**src/rtl/ahb_bridge_pkg.sv**
```systemverilog
// Shared types for the AHB2AHB bridge: transfer encodings, slave FSM states
// and the packed command word carried through the async write FIFO.
package ahb_bridge_pkg;

    localparam int CMD_ADDR_W = 32;
    localparam int CMD_DATA_W = 32;
    localparam int CMD_W      = 1 + 3 + CMD_ADDR_W + CMD_DATA_W;

    localparam logic HRESP_OKAY  = 1'b0;
    localparam logic HRESP_ERROR = 1'b1;

    typedef enum logic [1:0] {
        HT_IDLE   = 2'b00,
        HT_BUSY   = 2'b01,
        HT_NONSEQ = 2'b10,
        HT_SEQ    = 2'b11
    } htrans_e;

    typedef enum logic [2:0] {
        ST_IDLE,
        ST_DATA,
        ST_PUSH_WAIT,
        ST_RD_WAIT,
        ST_ERR1,
        ST_ERR2
    } state_e;

    typedef struct packed {
        logic                  write;
        logic [2:0]            size;
        logic [CMD_ADDR_W-1:0] addr;
        logic [CMD_DATA_W-1:0] data;
    } cmd_t;

endpackage

```
**src/rtl/ahb_slave_fifo_push.sv**
```systemverilog
// AHB-Lite slave front-end: turns each accepted transfer into one command
// word pushed into the async write FIFO, stalling on FIFO full and holding
// read data phases until the return path answers.
module ahb_slave_fifo_push
    import ahb_bridge_pkg::*;
#(
    parameter int ADDR_W = 32,
    parameter int DATA_W = 32,
    parameter int CMD_W  = 1 + 3 + ADDR_W + DATA_W
) (
    input  logic              i_clk,
    input  logic              i_rst,
    input  logic              i_hsel,
    input  logic [ADDR_W-1:0] i_haddr,
    input  logic [1:0]        i_htrans,
    input  logic              i_hwrite,
    input  logic [2:0]        i_hsize,
    input  logic [DATA_W-1:0] i_hwdata,
    input  logic              i_hready,
    output logic              o_hreadyout,
    output logic              o_hresp,
    output logic [DATA_W-1:0] o_hrdata,
    output logic              o_w_inc,
    output logic [CMD_W-1:0]  o_w_data,
    input  logic              i_w_full,
    input  logic              i_rd_valid,
    input  logic [DATA_W-1:0] i_rd_data,
    input  logic              i_rd_err
);

    state_e            state_q;
    cmd_t              cmd_q;
    logic [DATA_W-1:0] hrdata_q;

    logic ready;
    logic resp;
    logic push;
    cmd_t push_word;
    logic accept;

    // Ready/response/push decode. Kept combinational so a write data phase
    // against a non-full FIFO completes with zero wait states and the push
    // is gated by the live full flag.
    always_comb begin
        ready     = 1'b1;
        resp      = HRESP_OKAY;
        push      = 1'b0;
        push_word = '0;
        case (state_q)
            ST_DATA: begin
                push      = !i_w_full;
                ready     = cmd_q.write & !i_w_full;
                push_word = cmd_q;
                if (cmd_q.write) push_word.data = i_hwdata;
                if (!push) push_word = '0;
            end
            ST_PUSH_WAIT: begin
                push      = !i_w_full;
                ready     = cmd_q.write & !i_w_full;
                push_word = push ? cmd_q : '0;
            end
            ST_RD_WAIT: ready = 1'b0;
            ST_ERR1: begin
                ready = 1'b0;
                resp  = HRESP_ERROR;
            end
            ST_ERR2: resp = HRESP_ERROR;
            default: ;
        endcase
    end

    // A new address phase is only taken while this slave is completing (or
    // not holding) a data phase, so a stalled transfer is never overwritten.
    assign accept = i_hsel & i_hready & ready &
                    ((htrans_e'(i_htrans) == HT_NONSEQ) || (htrans_e'(i_htrans) == HT_SEQ));

    // Transfer FSM plus the command holding register and read data register.
    always_ff @(posedge i_clk or posedge i_rst) begin
        if (i_rst) begin
            state_q  <= ST_IDLE;
            cmd_q    <= '0;
            hrdata_q <= '0;
        end else begin
            case (state_q)
                ST_DATA: begin
                    if (cmd_q.write) begin
                        if (i_w_full) begin
                            cmd_q.data <= i_hwdata;
                            state_q    <= ST_PUSH_WAIT;
                        end else begin
                            state_q    <= ST_IDLE;
                        end
                    end else begin
                        state_q <= i_w_full ? ST_PUSH_WAIT : ST_RD_WAIT;
                    end
                end
                ST_PUSH_WAIT: begin
                    if (!i_w_full) state_q <= cmd_q.write ? ST_IDLE : ST_RD_WAIT;
                end
                ST_RD_WAIT: begin
                    if (i_rd_valid) begin
                        if (i_rd_err) begin
                            state_q <= ST_ERR1;
                        end else begin
                            hrdata_q <= i_rd_data;
                            state_q  <= ST_IDLE;
                        end
                    end
                end
                ST_ERR1: state_q <= ST_ERR2;
                ST_ERR2: state_q <= ST_IDLE;
                default: state_q <= ST_IDLE;
            endcase
            // A pipelined accept overrides the return-to-idle above.
            if (accept) begin
                state_q    <= ST_DATA;
                cmd_q.write <= i_hwrite;
                cmd_q.size  <= i_hsize;
                cmd_q.addr  <= i_haddr;
                cmd_q.data  <= '0;
            end
        end
    end

    assign o_hreadyout = ready;
    assign o_hresp     = resp;
    assign o_hrdata    = hrdata_q;
    assign o_w_inc     = push;
    assign o_w_data    = push_word;

endmodule

```
**config.mk**
```make
export PLATFORM = ihp-sg13g2
export DESIGN_NAME = ahb_slave_fifo_push
export DESIGN_NICKNAME = d
export VERILOG_FILES = /design/src/rtl/ahb_bridge_pkg.sv /design/src/rtl/ahb_slave_fifo_push.sv
export SDC_FILE = /design/constraint.sdc
export NUM_CORES = 1
export LEC_CHECK = 0
export BUFFER_PORTS_ARGS = -buffer_cell sg13g2_buf_4
export CAP_MARGIN = 20
export CORE_MARGIN = 30
export CORE_UTILIZATION = 50
export CTS_CLUSTER_SIZE = 8
export DETAILED_ROUTE_END_ITERATION = 10
export HOLD_SLACK_MARGIN = 0.12
export PLACE_DENSITY = 0.88
export SETUP_SLACK_MARGIN = 0.05
export SYNTH_ARGS = -nofsm -noshare
export SYNTH_HDL_FRONTEND = slang
export SYNTH_SLANG_ARGS = --single-unit
```
**constraint.sdc**
```tcl
create_clock -name i_clk -period 6.45 [get_ports i_clk]
set_clock_uncertainty 0.05 [all_clocks]
set_input_delay 0.645 -clock i_clk [delete_from_list [all_inputs] [get_ports i_clk]]
set_output_delay 0.645 -clock i_clk [all_outputs]
set_load 0.005 [all_outputs]
```
[Word level (Yosys, flattened, before mapping)]
Index checks and enable logic that the tools add are counted.
Cells by class
  mux-type cells: 20
  bitwise logic cells: 5
  equality and inequality tests: 9
  reduce and logical (&&, ||, !) cells: 11
Operators with widths (number)
  $mux W32: 5
  $mux W68: 2
  $pmux W68 S2: 1
  $mux W3: 4
  $pmux W3 S4: 1
  $eq A3 B2 Y1 const B: 2
  $eq A3 B3 Y1 const B: 2
  $mux W2: 3
  $ne A3 B3 Y1 const B: 2
  $reduce_and A3 Y1: 2
  $reduce_bool A2 Y1: 3
  $reduce_or A2 Y1: 3
  $and A1 B1 Y1: 4
  $eq A2 B2 Y1 const B: 2
  $eq A3 B1 Y1 const B: 1
  $mux W1: 3
  $pmux W1 S2: 1
  $reduce_and A2 Y1: 1
  $logic_not A1 Y1: 1
  $logic_or A1 B1 Y1: 1
  $not A1 Y1: 1
Storage, ports and cells
  word-level logic and storage cells: 51
  input port bits: 109
  output and inout port bits: 103
  bits in registers: 103

[Logic depth before layout (Yosys ltp)]
  word-level depth: 7
  gate-level depth with buffers: 8
  depth with buffers taken out: 4

[Worst setup path after synthesis]
No wires, ideal clock.
  path kind: input to output
  from: input i_w_full
  to: output o_w_data[10]
  arrival time: 1.180 ns
  slack: 4.575 ns
  stages on the path: 6
  buffers on the path: 2
  data required time: 5.755 ns
  path through: nor2_1 -> and3_1 -> buf_4 -> buf_8 -> and2_1 -> a21o_1
Between the ends
  longest elaborated chain between the ends: 2
  elaborated cells between the ends (all ways): 3
  classes of those cells: mux: 3
Ends and longest elaborated chain
  from (decl): RTL line ahb_slave_fifo_push.sv:25  | input logic i_w_full,
  $mux W68 (on tied branches): RTL line ahb_slave_fifo_push.sv:60, ahb_slave_fifo_push.sv:55
  $pmux W68 S2 *: RTL line ahb_slave_fifo_push.sv:49  | case (state_q)
  to (decl): RTL line ahb_slave_fifo_push.sv:24  | output logic [CMD_W-1:0] o_w_data,
Every way passes the cells marked *; elsewhere a longest branch is shown, timed or not.

[Final worst setup path]
  from: input i_w_full
  to: output o_w_data[4]
Same word-level chain as after synthesis.

==> flow_metrics.py <==
metrics = {
    "run_status": {
        "outcome": "finished with violations",
        "violations": "fanout limit",
    },
    "cells_and_area": {
        "nFillCells": 793,
        "drive_gt1_share_pct": 33.4,
        "instances_no_fill": 698,
        "diodes": 0,
        "layout.nets": 800,
        "syn_to_final_growth_pct": 32.9,
        "final_core_util_pct": 68.7,
    },
    "die": {
        "die_area_mm2": 0.0385,
        "row_count": 35,
        "fp.dieH_um": 196,
        "start_util_pct": 51.7,
        "core_mm2": 0.0180,
        "chipWidth_um": 196,
        "tap_cells": 0,
        "io-pin-count": 212,
    },
    "timing": {
        "rsz0062_at_grt": "no",
        "fin_crit_ns": 2.54,
        "tightest_slew_ns": 0.251,
        "drv_fanout": 1,
        "fmax_ghz": 0.394,
        "layout_setup_ws_ns": 3.91,
        "fin_crit_sh_pct": 39.4,
        "setup_tns_ns": 0,
        "max-slew-margin-rel_pct": 90.0,
        "finalHoldViolCount": 0,
        "slew_viol_final": 0,
        "setup_viol": 0,
    },
    "power": {
        "power_density_mw_per_mm2": 189,
        "peakVddDrop_v": 0.00409,
        "power_frac_seq_pct": 59.1,
        "power.internal_mw": 1.86,
        "power_frac_comb_pct": 26.2,
        "power_switching_mw": 0.480,
        "pwr-share-clk_pct": 14.6,
        "static-leakage-power_nw": 465,
        "p_sw_share_pct": 20.5,
    },
    "clock_network": {
        "cts_made_buffers": 17,
        "h-tree-depth": 4,
        "cts_resized": 0,
        "cts_num_sinks": 103,
        "cts_root_buf": "buf_4",
        "hold_buffers": 0,
        "insertion_delay_ns": 0.32,
        "clkSlewWorstSetupHoldPaths_ns": 0.04,
        "cts_max_path_buffers": 2,
        "post-cts-setup-buffers": 0,
        "cts_tree": "done",
    },
    "global_route": {
        "grt_use_total_pct": 7.52,
        "grt_overflow": 0,
        "grt_pass1_vias": 4272,
        "grt_pass1_wl_um": 32700,
        "grt_max_degree": 17,
        "antenna_found_initial": 0,
    },
    "synth": {
        "post-synth-top-count-cell": "dfrbpq_1",
        "synth_top_area_share_pct": 54.3,
        "syn_inst": 444,
        "synth_cell_type_count": 27,
        "synth.area.top_cells": "dfrbpq_1 54%, mux2_1 13%, and2_1 6.9%, nand2_1 5.0%, buf_8 4.8%",
        "yosysWarnings": 1,
        "syn_area_per_cell_um2": 20.9,
        "synthTopCellsByCount": "103 x dfrbpq_1, 71 x and2_1, 67 x mux2_1",
        "synth_nets": 553,
        "synth_ff_type": "dfrbpq_1",
        "synth_top_area_cell": "dfrbpq_1",
        "ys_seq_area_share_pct": 54.3,
        "netlist_area_mm2": 0.00929,
        "ys_ff_latch": 103,
    },
    "critical_path": {
        "r2r_slack_ns": 4.41,
        "worst_ep_arrival_time_ns": 1.85,
        "cp_slowest_cell": "and3_1",
        "path_max_fanout": 8,
        "crit_path_end_kind": "primary output",
        "path_buf_inv": 5,
        "r2r-start": "state_q[0]",
        "cp_cell_sequence": "buf_4 > nor2_1 > and3_1 > buf_1 > buf_1 > buf_1 > and2_1 > a21o_1 > buf_4",
        "start_kind": "input pin",
        "reg2reg_depth": 9,
        "path_class": "in -> out",
        "slowest_delay_ns": 0.20,
        "reg2reg_to": "cmd_q[46]",
        "path_delay_family": "buffers and inverters",
        "worst_ep_required_time_ns": 5.75,
        "critPathMostFrequentCell": "buf_1",
    },
    "worst_hold_path": {
        "min_path_cells": 2,
        "min-delay-path-class": "reg -> reg",
        "holdCritStartpoint": "cmd_q[13]",
        "holdPathEnd": "cmd_q[13]",
    },
    "place": {
        "dp_slack_ns": 3.92,
        "io_buffers": 210,
        "dpl.cell_count": 672,
        "dpl.hpwl_um": 18900,
        "gp_congestion": 0.587,
    },
    "routing": {
        "wl_um": 21900,
        "drt-pass1-iter-count": 4,
        "first_iter_violations": 214,
        "top_layer": "Metal4",
        "drc": 0,
        "wl_per_cell_um": 31.3,
        "vias_per_cell": 5.57,
        "wl_metal4_um": 286,
        "wl_metal3_um": 9190,
        "routedLengthmetal2_um": 12400,
        "antenna_left": 0,
        "num_vias": 3891,
    },
    "flow_run": {
        "maxCapViolCount": 0,
    },
}
[power by group through the flow]
stage          combinational (mW)  clock [mW]  sequential (mW)
2_1_floorplan               0.357           0             1.36
3_3_place_gp                0.603           0             1.38
3_5_place_dp                0.626           0             1.39
4_1_cts                     0.625       0.351             1.39
5_1_grt                     0.671       0.373             1.40
6_report                    0.613       0.342             1.38
[cell type report]
| cell class | count | area (µm²) | area share (%) |
|---|---|---|---|
| clock buffer | 17 | 392 | 3.18 |
| sequential | 103 | 5050 | 40.9 |
| inverter | 3 | 16.3 | 0.132 |
| timing repair buffer | 263 | 3430 | 27.8 |
| multi-input combinational | 303 | 3400 | 27.6 |
| clock inverter | 9 | 49.0 | 0.397 |
[cells in the final DEF (no fill, tap or decap), types with 4 or more instances in the layout]
master	instances
buf_1	53
a21oi_1	37
nor2b_2	4
mux2_1	67
dfrbpq_1	103
inv_1	12
a21o_1	33
buf_4	211
buf_8	16
and2_1	71
nor2b_1	4
nand2_1	64
[logic make-up after synthesis]
group                  synth area share [%]
flip-flops                             54.3
multiplexers                           13.1
AND/OR/NAND/NOR                        15.1
buffers and inverters                  9.01
AO/OA/AOI/OAI                          8.44
[layer usage]
layer | global-route usage, % | vias up
Metal1 | - | 2068
Metal2 | 19.7 | 1767
Metal3 | 11.3 | 56
Metal4 | 0 | 0
Metal5 | 0 | -
[stage by stage]
stage / hold WS (ns) / instance area [µm²] / total power, mW
after floorplan: 0.222 / 9290 / 1.72
after global placement: 0.235 / 11900 / 1.99
after detailed placement: 0.241 / 11900 / 2.02
after CTS: 0.252 / 12300 / 2.36
after global routing: 0.267 / 12300 / 2.45
final: 0.252 / 12300 / 2.34
[how the worst max path moves through the flow]
stage               startpoint           to  slack [ns]  cells after the start
floorplan                i_rst     cmd_q[0]        3.78                      1
global placement      i_w_full  o_w_data[3]        3.99                      9
detailed placement    i_w_full  o_w_data[4]        3.92                      9
CTS                   i_w_full  o_w_data[4]        3.91                      9
global route        state_q[1]  o_w_data[6]        3.79                      9
finish                i_w_full  o_w_data[4]        3.91                      9
[sequential cells by signal, summed over array words and instances, names as in the netlist]
| signal | cells |
|---|---|
| state_q | 3 |
| cmd_q | 68 |
| o_hrdata | 32 |
[tightest hold or removal path, cell delays in order (launching register included)]
cell and delay [ns]:
dfrbpq_1 0.18, nand2_1 0.03, a21oi_1 0.05
Power figures use the tool's default switching activity.
